[config.mk]
export PLATFORM = ihp-sg13g2
export DESIGN_NAME = ui_msg_composer
export DESIGN_NICKNAME = d
export VERILOG_FILES = /design/src/rtl/ui_msg_composer.sv
export SDC_FILE = /design/constraint.sdc
export NUM_CORES = 1
export LEC_CHECK = 0
export BUFFER_PORTS_ARGS = -buffer_cell sg13g2_buf_2
export CORE_UTILIZATION = 45
export DETAILED_ROUTE_END_ITERATION = 10
export PLACE_DENSITY = 0.61
export SLEW_MARGIN = 5
export SYNTH_ARGS = -nofsm -noshare
export SYNTH_HDL_FRONTEND = slang
export SYNTH_SLANG_ARGS = --single-unit
[constraint.sdc]
create_clock -name clk -period 2.3 [get_ports clk]
set_clock_uncertainty 0.1 [all_clocks]
set_input_delay 0.23 -clock clk [delete_from_list [all_inputs] [get_ports clk]]
set_output_delay 0.23 -clock clk [all_outputs]
set_load 0.02 [all_outputs]
[src/rtl/ui_msg_composer.sv]
// ui_msg_composer: composes a fixed-template UI status message, optionally
// followed by phone digits. It emits the message as a contiguous ASCII burst
// and then holds a GAP_CYCLES idle gap before done.
// Optional one-entry request queue: define UI_MSG_QUEUE_EN.
module ui_msg_composer #(
   parameter int GAP_CYCLES = 2,
   parameter int MAX_DIGITS = 10
) (
   input  logic                    clk,
   input  logic                    reset,
   input  logic                    start,
   input  logic [2:0]              msg_sel,
   input  logic [4*MAX_DIGITS-1:0] phone_num,
   input  logic [3:0]              num_digits,
   output logic [7:0]              ascii_data,
   output logic                    ascii_data_ready,
   output logic                    busy,
   output logic                    done
);

   localparam int PW = 4 * MAX_DIGITS;

   typedef enum logic [1:0] {IDLE, PREFIX, DIGITS, GAP} state_t;

   state_t          state_q;
   logic [7:0]      data_q;
   logic            ready_q;
   logic            busy_q;
   logic            done_q;
   logic [2:0]      msg_q;
   logic [PW-1:0]   phone_q;
   logic [3:0]      nd_q;
   logic [3:0]      idx_q;
   logic [3:0]      gap_q;

   // launch request presented to the FSM while in IDLE
   logic            launch_d;
   logic [2:0]      msg_d;
   logic [PW-1:0]   phone_d;
   logic [3:0]      nd_d;

   // template ROM, each entry right-padded to 10 characters
   function automatic logic [79:0] tmpl_text(input logic [2:0] m);
      case (m)
         3'd0:    tmpl_text = "CALLING   ";
         3'd1:    tmpl_text = "INCOMING  ";
         3'd2:    tmpl_text = "CONNECTED ";
         3'd3:    tmpl_text = "MISSED    ";
         3'd4:    tmpl_text = "CALL ENDED";
         3'd5:    tmpl_text = "LINE BUSY ";
         3'd6:    tmpl_text = "NO ANSWER ";
         default: tmpl_text = "READY     ";
      endcase
   endfunction

   function automatic logic [3:0] tmpl_len(input logic [2:0] m);
      case (m)
         3'd0:    tmpl_len = 4'd8;
         3'd1:    tmpl_len = 4'd9;
         3'd2:    tmpl_len = 4'd10;
         3'd3:    tmpl_len = 4'd7;
         3'd4:    tmpl_len = 4'd10;
         3'd5:    tmpl_len = 4'd9;
         3'd6:    tmpl_len = 4'd9;
         default: tmpl_len = 4'd5;
      endcase
   endfunction

   // templates 0-3 append the phone number
   function automatic logic tmpl_app(input logic [2:0] m);
      return ~m[2];
   endfunction

   function automatic logic [7:0] tmpl_char(input logic [2:0] m, input logic [3:0] i);
      logic [79:0] t;
      t = tmpl_text(m);
      return t[8*(9-int'(i)) +: 8];
   endfunction

   function automatic logic [7:0] digit_ascii(input logic [3:0] d);
      if (d <= 4'd9)       return {4'h3, d};
      else if (d == 4'hA)  return 8'h2A;
      else if (d == 4'hB)  return 8'h23;
      else                 return 8'h3F;
   endfunction

   function automatic logic [3:0] clamp_nd(input logic [3:0] n);
      return (int'(n) > MAX_DIGITS) ? 4'(MAX_DIGITS) : n;
   endfunction

`ifdef UI_MSG_QUEUE_EN
   logic            q_valid_q;
   logic [2:0]      q_msg_q;
   logic [PW-1:0]   q_phone_q;
   logic [3:0]      q_nd_q;

   // a queued request takes priority over a fresh start in IDLE
   always_comb begin
      if (q_valid_q) begin
         launch_d = 1'b1;
         msg_d    = q_msg_q;
         phone_d  = q_phone_q;
         nd_d     = q_nd_q;
      end else begin
         launch_d = start;
         msg_d    = msg_sel;
         phone_d  = phone_num;
         nd_d     = clamp_nd(num_digits);
      end
   end

   // one-entry queue: fill on start while busy, drain when IDLE launches it
   always_ff @(posedge clk) begin
      if (reset) begin
         q_valid_q <= 1'b0;
         q_msg_q   <= '0;
         q_phone_q <= '0;
         q_nd_q    <= '0;
      end else if (state_q != IDLE) begin
         if (start && !q_valid_q) begin
            q_valid_q <= 1'b1;
            q_msg_q   <= msg_sel;
            q_phone_q <= phone_num;
            q_nd_q    <= clamp_nd(num_digits);
         end
      end else if (q_valid_q) begin
         // entry launches this edge; a simultaneous start refills the slot
         q_valid_q <= start;
         if (start) begin
            q_msg_q   <= msg_sel;
            q_phone_q <= phone_num;
            q_nd_q    <= clamp_nd(num_digits);
         end
      end
   end
`else
   // no queue: only a start seen in IDLE launches a message
   always_comb begin
      launch_d = start;
      msg_d    = msg_sel;
      phone_d  = phone_num;
      nd_d     = clamp_nd(num_digits);
   end
`endif

   // message FSM with registered outputs; data_q always holds the character on the bus
   always_ff @(posedge clk) begin
      if (reset) begin
         state_q <= IDLE;
         data_q  <= '0;
         ready_q <= 1'b0;
         busy_q  <= 1'b0;
         done_q  <= 1'b0;
         msg_q   <= '0;
         phone_q <= '0;
         nd_q    <= '0;
         idx_q   <= '0;
         gap_q   <= '0;
      end else begin
         done_q <= 1'b0;
         case (state_q)
            IDLE: begin
               if (launch_d) begin
                  state_q <= PREFIX;
                  msg_q   <= msg_d;
                  phone_q <= phone_d;
                  nd_q    <= nd_d;
                  idx_q   <= '0;
                  data_q  <= tmpl_char(msg_d, 4'd0);
                  ready_q <= 1'b1;
                  busy_q  <= 1'b1;
               end
            end
            PREFIX: begin
               if (idx_q != tmpl_len(msg_q) - 4'd1) begin
                  idx_q  <= idx_q + 4'd1;
                  data_q <= tmpl_char(msg_q, idx_q + 4'd1);
               end else if (tmpl_app(msg_q) && nd_q != '0) begin
                  state_q <= DIGITS;
                  idx_q   <= '0;
                  data_q  <= digit_ascii(phone_q[PW-1 -: 4]);
                  phone_q <= phone_q << 4;
               end else begin
                  state_q <= GAP;
                  ready_q <= 1'b0;
                  data_q  <= '0;
                  gap_q   <= '0;
               end
            end
            DIGITS: begin
               if (idx_q != nd_q - 4'd1) begin
                  idx_q   <= idx_q + 4'd1;
                  data_q  <= digit_ascii(phone_q[PW-1 -: 4]);
                  phone_q <= phone_q << 4;
               end else begin
                  state_q <= GAP;
                  ready_q <= 1'b0;
                  data_q  <= '0;
                  gap_q   <= '0;
               end
            end
            GAP: begin
               if (gap_q == 4'(GAP_CYCLES - 1)) begin
                  state_q <= IDLE;
                  busy_q  <= 1'b0;
                  done_q  <= 1'b1;
               end else begin
                  gap_q <= gap_q + 4'd1;
               end
            end
            default: state_q <= IDLE;
         endcase
      end
   end

   assign ascii_data       = data_q;
   assign ascii_data_ready = ready_q;
   assign busy             = busy_q;
   assign done             = done_q;

endmodule

==> results of run 1 <==
[metal layers]
metal | wire length [microns] | global-route usage (%) | vias to the layer above
Metal1 | - | - | 2509
Metal2 | 9940 | 21.8 | 2123
Metal3 | 8600 | 13.4 | 159
Metal4 | 840 | 0 | 6
Metal5 | 35 | 0 | -
[cells in the final DEF (no fill, tap or decap), drive strengths merged]
cell type | synthesis | final
nor3 | 49 | 49
nand3b | 3 | 3
mux2 | 38 | 38
nor2b | 13 | 13
a22oi | 13 | 13
a21oi | 49 | 49
nand2b | 14 | 14
a21o | 7 | 7
nor4 | 3 | 3
or3 | 3 | 3
nand4 | 4 | 4
and3 | 5 | 5
xor2 | 5 | 5
and2 | 11 | 11
nor2 | 111 | 111
xnor2 | 7 | 7
or2 | 5 | 5
nand2 | 58 | 58
o21ai | 55 | 55
dfrbpq | 67 | 67
and4 | 1 | 1
buf | 59 | 144
tielo | 1 | 1
inv | 21 | 34
nand3 | 24 | 24
tiehi | 1 | 67
or4 | 1 | 1
a221oi | 13 | 13
[power by group through the flow]
stage	sequential [mW]	combinational [mW]	clock [mW]
2_1_floorplan	2.21	2.27	0
3_3_place_gp	2.24	2.58	0
3_5_place_dp	2.24	2.62	0
4_1_cts	2.23	2.64	1.52
5_1_grt	2.26	2.94	1.58
6_report	2.23	2.65	1.50
[layout make-up]
class	instances	area share (%)
inverter	21	1.08
clock inverter	13	0.657
clock buffer	17	6.96
tie	68	4.58
sequential	67	30.5
timing repair buffer	127	9.69
multi-input combinational	492	46.6
[logic make-up (layout without fill, tap and decap cells)]
family,count (synthesis),after routing,synth area share (%)
buf+inv,80,178,8.84
mux,38,38,7.56
xor+xnor,12,12,1.91
other cells,2,68,0.159
simple gates,305,305,30.6
flops,67,67,36.0
compound gates,137,137,14.9
[flip-flops by register name, summed over array words and instances, names as in the netlist, 2 cells and up]
register	count
state_q	2
phone_q	40
msg_q	3
idx_q	4
ascii_data	7
gap_q	4
nd_q	4
[stage by stage]
step / utilization, % / hold slack (ns) / area, sq um / power (mW) / setup slack, ns
global placement: 50.1 / 0.181 / 9950 / 4.82 / 0.393
global route: 54.2 / 0.00767 / 10800 / 6.78 / 0.188
CTS: 54.2 / 0.000511 / 10800 / 6.39 / 0.346
detailed placement: 50.1 / 0.190 / 9950 / 4.87 / 0.369
finish: 54.2 / 0.0174 / 10800 / 6.37 / 0.350
floorplan: - / 0.173 / 9600 / 4.48 / 0.800
[how the worst max path moves through the flow]
stage	endpoint	start	slack (ns)	depth (start not counted)
finish	phone_q[0]	msg_q[1]	0.35	10
global route	phone_q[2]	idx_q[0]	0.19	10
CTS	phone_q[0]	idx_q[0]	0.35	10
detailed placement	phone_q[3]	idx_q[0]	0.37	10
global placement	phone_q[3]	idx_q[0]	0.39	10
floorplan	phone_q[0]	msg_q[0]	0.80	11
[tightest hold or removal path: stages]
cell	delay [ns]
buf_2	0.06
nand3_1	0.04
a21oi_1	0.05
==> flow_summary_export.csv, run 1 <==
group,metric,value,unit
sta,setup_viol,0,
critical_path,critPathKind,"reg2reg",
clocking,path_clk_slew,0.03,ns
finish,drive_above_1_share,14.9,%
detailed_routing,antenna_left,0,
synthesis,synth-seq-cells,67,
critical_path,reg2reg_from,"msg_q[1]",
sta,final-hold-violation-count,0,
critical_path,arrival,2.01,ns
synthesis,ys_seq_area_share,36.0,%
pwr,worst_ir_drop_vdd,4.75,mV
clocking,cts.path.max_buffers,2,
pwr,p_int,4.22,mW
min_path,min_from,"num_digits[0]",
synthesis,synthTopCellsByCount,"nor2_1 (110), dfrbpq_1 (67), nand2_1 (57)",
sta,fmax,513,MHz
clocking,cts_tree,"built",
synthesis,yosysUniqueCellTypes,37,
finish,area_growth,18.1,%
min_path,hold-path-endpoint,"nd_q[0]",
sta,drv_fanout,1,
clocking,cts_sinks,67,
detailed_routing,drc,0,
pwr,p_sw,2.15,mW
critical_path,reg2reg_slack,0.35,ns
synthesis,syn_inst,641,
global_route,antenna_found_initial,0,
synthesis,syn-cell-area,0.00912,sq mm
min_path,hp-class,"in2reg",
global_route,grtUsageTotal,8.57,%
finish,diodes,0,
synthesis,yosysMostFrequentCell,"nor2_1",
pwr,leakagePower,610,nW
clocking,htreeDepth,4,
global_route,grt_max_degree,17,
critical_path,required,2.37,ns
sta,tns,0,ns
sta,rsz0062_at_grt,"false",
critical_path,cp_slowest_stage_delay,0.23,ns
floorplan,taps,0,
finish,stdcell_count,805,
pwr,p_sw_share,33.7,%
critical_path,critPathMaxFanout,8,
detailed_routing,num_vias,4797,
floorplan,fp-row-count,37,
sta,maxSlewHeadroom,86.2,%
place,gp_congestion,0.519,
pwr,power.density,592,mW/mm^2
detailed_routing,wl_per_cell,24.1,microns
pwr,pwr-share-seq,34.9,%
global_route,grt_pass1_vias,4831,
min_path,whs_path_depth,3,
critical_path,ff2ff_path_depth,10,
detailed_routing,drtPass1Iterations,4,
critical_path,cp-end-kind,"flop",
pwr,power_frac_clock,23.5,%
place,dp_cells,775,
floorplan,die_w,177,microns
synthesis,netlist.area_leader.share,36.0,%
synthesis,synth_top_area_cell,"dfrbpq_1",
synthesis,yosys_warnings,1,
floorplan,io_pins,61,
floorplan,die_area,0.0314,sq mm
critical_path,cp_slowest_cell,"dfrbpq_1",
floorplan,core_area,0.0199,sq mm
floorplan,initial_core_util,45.9,%
detailed_routing,drtIter0Drc,270,
synthesis,avgSynthCellArea,14.2,sq um
place,dp_hpwl,15.3,mm
clocking,holdBufCountCts,0,
clocking,cts_setup_buffers,0,
place,portBuffers,59,
finish,multi_input_area,0.00502,sq mm
finish,fin_nets,844,
critical_path,cp_cell_sequence,"buf_1 > xor2_1 > nor2_1 > xnor2_1 > a22oi_1 > and3_1 > buf_2 > buf_1 > nand3_1 > a21oi_1",
finish,fillCellCount,1194,
clocking,numCtsBuffers,17,
status,status,"finished, violations left",
critical_path,reg2reg_to,"phone_q[0]",
sta,fin_crit,1.95,ns
clocking,worstSkewPairLatency,0.29,ns
sta,period_share,84.8,%
critical_path,path_buf_inv,3,
clocking,cts.repair.resized,0,
critical_path,cpLargestDelayFamily,"buffers and inverters",
detailed_routing,wl,19.4,mm
job,max_cap_viol_count,0,
critical_path,crit_top_cell,"buf_1",
status,violations,"max-fanout violations",
floorplan,fp.dieH,177,microns
pwr,combPwrFrac,41.6,%
detailed_routing,viasPerCell,5.96,
critical_path,startpoint_type,"flop",
sta,slew_violations,0,
global_route,grt-ovfl-total,0,
global_route,grt_pass1_wl,30.8,mm
finish,ff_latch_area,0.00328,sq mm
clocking,cts_root_buffer,"buf_8",
synthesis,synth_area_leaders,"dfrbpq_1 (36%), nor2_1 (8.8%), mux2_1 (7.6%), nor3_2 (6.3%), o21ai_1 (5.5%)",
synthesis,synth-main-ff-cell,"dfrbpq_1",
sta,tightestPinTransition,0.345,ns
(Power assumes the default switching activity.)
==> inputs of run 2 (changes only) <==
--- a/config.mk
+++ b/config.mk
@@ -5,10 +5,11 @@
 export SDC_FILE = /design/constraint.sdc
 export NUM_CORES = 1
 export LEC_CHECK = 0
+export ABC_AREA = 1
 export BUFFER_PORTS_ARGS = -buffer_cell sg13g2_buf_2
 export CORE_UTILIZATION = 45
 export DETAILED_ROUTE_END_ITERATION = 10
-export PLACE_DENSITY = 0.61
+export PLACE_DENSITY = 0.62
 export SLEW_MARGIN = 5
 export SYNTH_ARGS = -nofsm -noshare
 export SYNTH_HDL_FRONTEND = slang
==> constraint.sdc (replaced) <==
create_clock -name clk -period 2 [get_ports clk]
set_clock_uncertainty 0.1 [all_clocks]
set_input_delay 0.2 -clock clk [delete_from_list [all_inputs] [get_ports clk]]
set_output_delay 0.2 -clock clk [all_outputs]
set_load 0.02 [all_outputs]
==> flow_summary_export.csv, run 2 <==
group,metric,value,unit
status,status,"finished, violations left",
status,violations,"max-fanout violations",
synthesis,synth_comb_area_leader,"simple AND/OR/NAND/NOR gates",
global_route,antenna_found_initial,0,
place,gp_congestion,0.541,
floorplan,initial_core_util,46.6,%
synthesis,synth_area_leaders,"dfrbpq_1 (39%), a21oi_1 (13%), o21ai_1 (7.8%), nand2_1 (6.4%), nor2b_1 (5.6%)",
detailed_routing,dr_wl_metal3,7.44,mm
finish,fillCellCount,1047,
pwr,leakagePower,521,nW
synthesis,synth-main-ff-cell,"dfrbpq_1",
finish,fin_nets,877,
synthesis,yosysUniqueCellTypes,37,
sta,fin_crit,1.83,ns
floorplan,fp.dieH,171,microns
synthesis,synthSimpleGateAreaFrac,25.8,%
detailed_routing,dr_wl_metal4,805,microns
floorplan,die_w,171,microns
detailed_routing,wl,17.6,mm
synthesis,yosys_warnings,1,
clocking,path_clk_slew,0.03,ns
pwr,fin_total_pwr,6.59,mW
finish,final_util,58.3,%
sta,final-hold-violation-count,0,
job,max_cap_viol_count,0,
critical_path,ff2ff_path_depth,12,
finish,final_cell_mix,"a21oi_1 (121), nand2_1 (74), o21ai_1 (72)",
sta,tns,0,ns
detailed_routing,drtIter0Drc,250,
global_route,grt-ovfl-total,0,
finish,regMostFlops,"phone_q",
sta,slew_violations,0,
detailed_routing,drc,0,
min_path,whs_path_depth,3,
sta,rsz0062_at_grt,"false",
finish,multi_input_area,0.00420,sq mm
floorplan,fp-row-count,35,
critical_path,arrival,1.94,ns
detailed_routing,drtPass1Iterations,4,
floorplan,io_pins,61,
synthesis,synth-seq-cells,67,
synthesis,synthXorXnorAreaFrac,1.56,%
synthesis,ys_seq_area_share,39.2,%
place,dp_hpwl,13.9,mm
clocking,htreeDepth,4,
clocking,numCtsBuffers,17,
synthesis,synth_compound_gate_area_share,22.6,%
pwr,power.density,628,mW/mm^2
synthesis,synth_top_area_cell,"dfrbpq_1",
global_route,grt_max_degree,17,
synthesis,yosysMostFrequentCell,"a21oi_1",
synthesis,syn-cell-area,0.00837,sq mm
sta,fmax,547,MHz
detailed_routing,num_vias,4640,
detailed_routing,routed.top_layer,"Metal5",
sta,period_share,91.5,%
sta,tightestPinTransition,0.328,ns
clocking,cts.path.max_buffers,2,
finish,ff_latch_area,0.00328,sq mm
pwr,worst_ir_drop_vdd,7.83,mV
critical_path,cp-end-kind,"flop",
critical_path,required,2.11,ns
clocking,cts_tree,"built",
synthesis,netlist.area_leader.share,39.2,%
finish,drive_above_1_share,15.0,%
sta,maxSlewHeadroom,86.9,%
detailed_routing,wl_per_cell,21.0,microns
place,portBuffers,59,
clocking,cts_root_buffer,"buf_4",
critical_path,startpoint_type,"flop",
global_route,grt_pass1_wl,28.7,mm
finish,final_common_cell,"a21oi_1",
critical_path,critPathKind,"reg2reg",
detailed_routing,antenna_left,0,
clocking,cts_sinks,67,
critical_path,critPathMaxFanout,8,
detailed_routing,wl_metal2,9.29,mm
global_route,grt_pass1_vias,4740,
finish,area_growth,25.2,%
global_route,grtUsageTotal,8.44,%
floorplan,core_area,0.0180,sq mm
detailed_routing,viasPerCell,5.54,
floorplan,die_area,0.0294,sq mm
sta,setup_viol,0,
sta,drv_fanout,1,
synthesis,synthMuxAreaShare,0,%
finish,largest_register_ffs,40,
synthesis,avgSynthCellArea,13.5,sq um
finish,diodes,0,
min_path,hp-class,"in2reg",
synthesis,syn_inst,621,
floorplan,taps,0,
synthesis,synthTopCellsByCount,"a21oi_1 (121), nand2_1 (74), o21ai_1 (72)",
clocking,worstSkewPairLatency,0.33,ns
[run 2: changes by cell type in the layout (fill, tap and decap cells not counted), moves of 31 or more]
| cell | previous run | this run |
|---|---|---|
| mux2_1 | 38 | 0 |
| nor3_2 | 35 | 4 |
| dlygate4sd3_1 | 0 | 43 |
| nor2_1 | 110 | 52 |
| a21oi_1 | 49 | 121 |
| nor2b_1 | 12 | 52 |
[run 2: timing repair]
item	in CTS	in global routing
endpoints found under the hold margin	39	3
setup buffers	0	0
hold buffers	40	3
gates resized for setup	0	4
setup endpoints to repair	0	1
[run 2: layout make-up]
class | instances | share of cell area [%]
flip-flops and latches | 67 | 31.3
tie cells | 68 | 4.71
clock inverters | 13 | 0.675
multi-input cells | 465 | 40.0
inverters | 49 | 3.13
clock buffers | 17 | 3.74
repair buffers | 159 | 16.4
[run 2: stage by stage]
step	hold slack [ns]	std cells	area, sq um	worst slack (ns)
2_1_floorplan	0.191	687	8850	0.493
3_3_place_gp	0.193	765	9300	0.253
3_5_place_dp	0.199	765	9300	0.199
4_1_cts	0.000323	835	10400	0.0186
5_1_grt	0.000211	838	10500	0.0269
6_report	0.00306	838	10500	0.170
[run 2: cell families (layout without fill, tap and decap cells)]
group,count (synthesis),in the layout
compound gates,204,204
simple gates,252,252
flops,67,67
buf+inv,87,238
other cells,2,68
xor+xnor,9,9
[run 2: worst paths after layout]
kind	start	to	slack (ns)
hold / removal	phone_num[30]	phone_q[30]	0.003
setup reg to reg	msg_q[2]	gap_q[2]	0.17
setup / recovery	msg_q[2]	gap_q[2]	0.17
hold reg to reg	busy	busy	0.21
[run 2: where the power goes]
| part | internal, mW | switching [mW] | total (mW) |
|---|---|---|---|
| Clock | 0.621 | 0.401 | 1.02 |
| Sequential | 2.46 | 0.209 | 2.66 |
| Combinational | 1.16 | 1.74 | 2.90 |
[run 2: worst max-delay path: stages (launching register included)]
cell,delay (ns)
dfrbpq_1,0.39
nand2_2,0.15
nand2_1,0.11
xnor2_1,0.11
o21ai_1,0.07
a21oi_2,0.10
nand2_2,0.09
nand2_2,0.06
nand3_1,0.20
nor2b_2,0.13
nand3_1,0.13
nand2b_2,0.05
nor2_2,0.03
[run 2: layer usage]
metal / track usage, % / vias to the layer above
Metal1: - / 2477
Metal2: 21.4 / 2019
Metal3: 13.0 / 140
Metal4: 0.373 / 4
Metal5: 0 / -
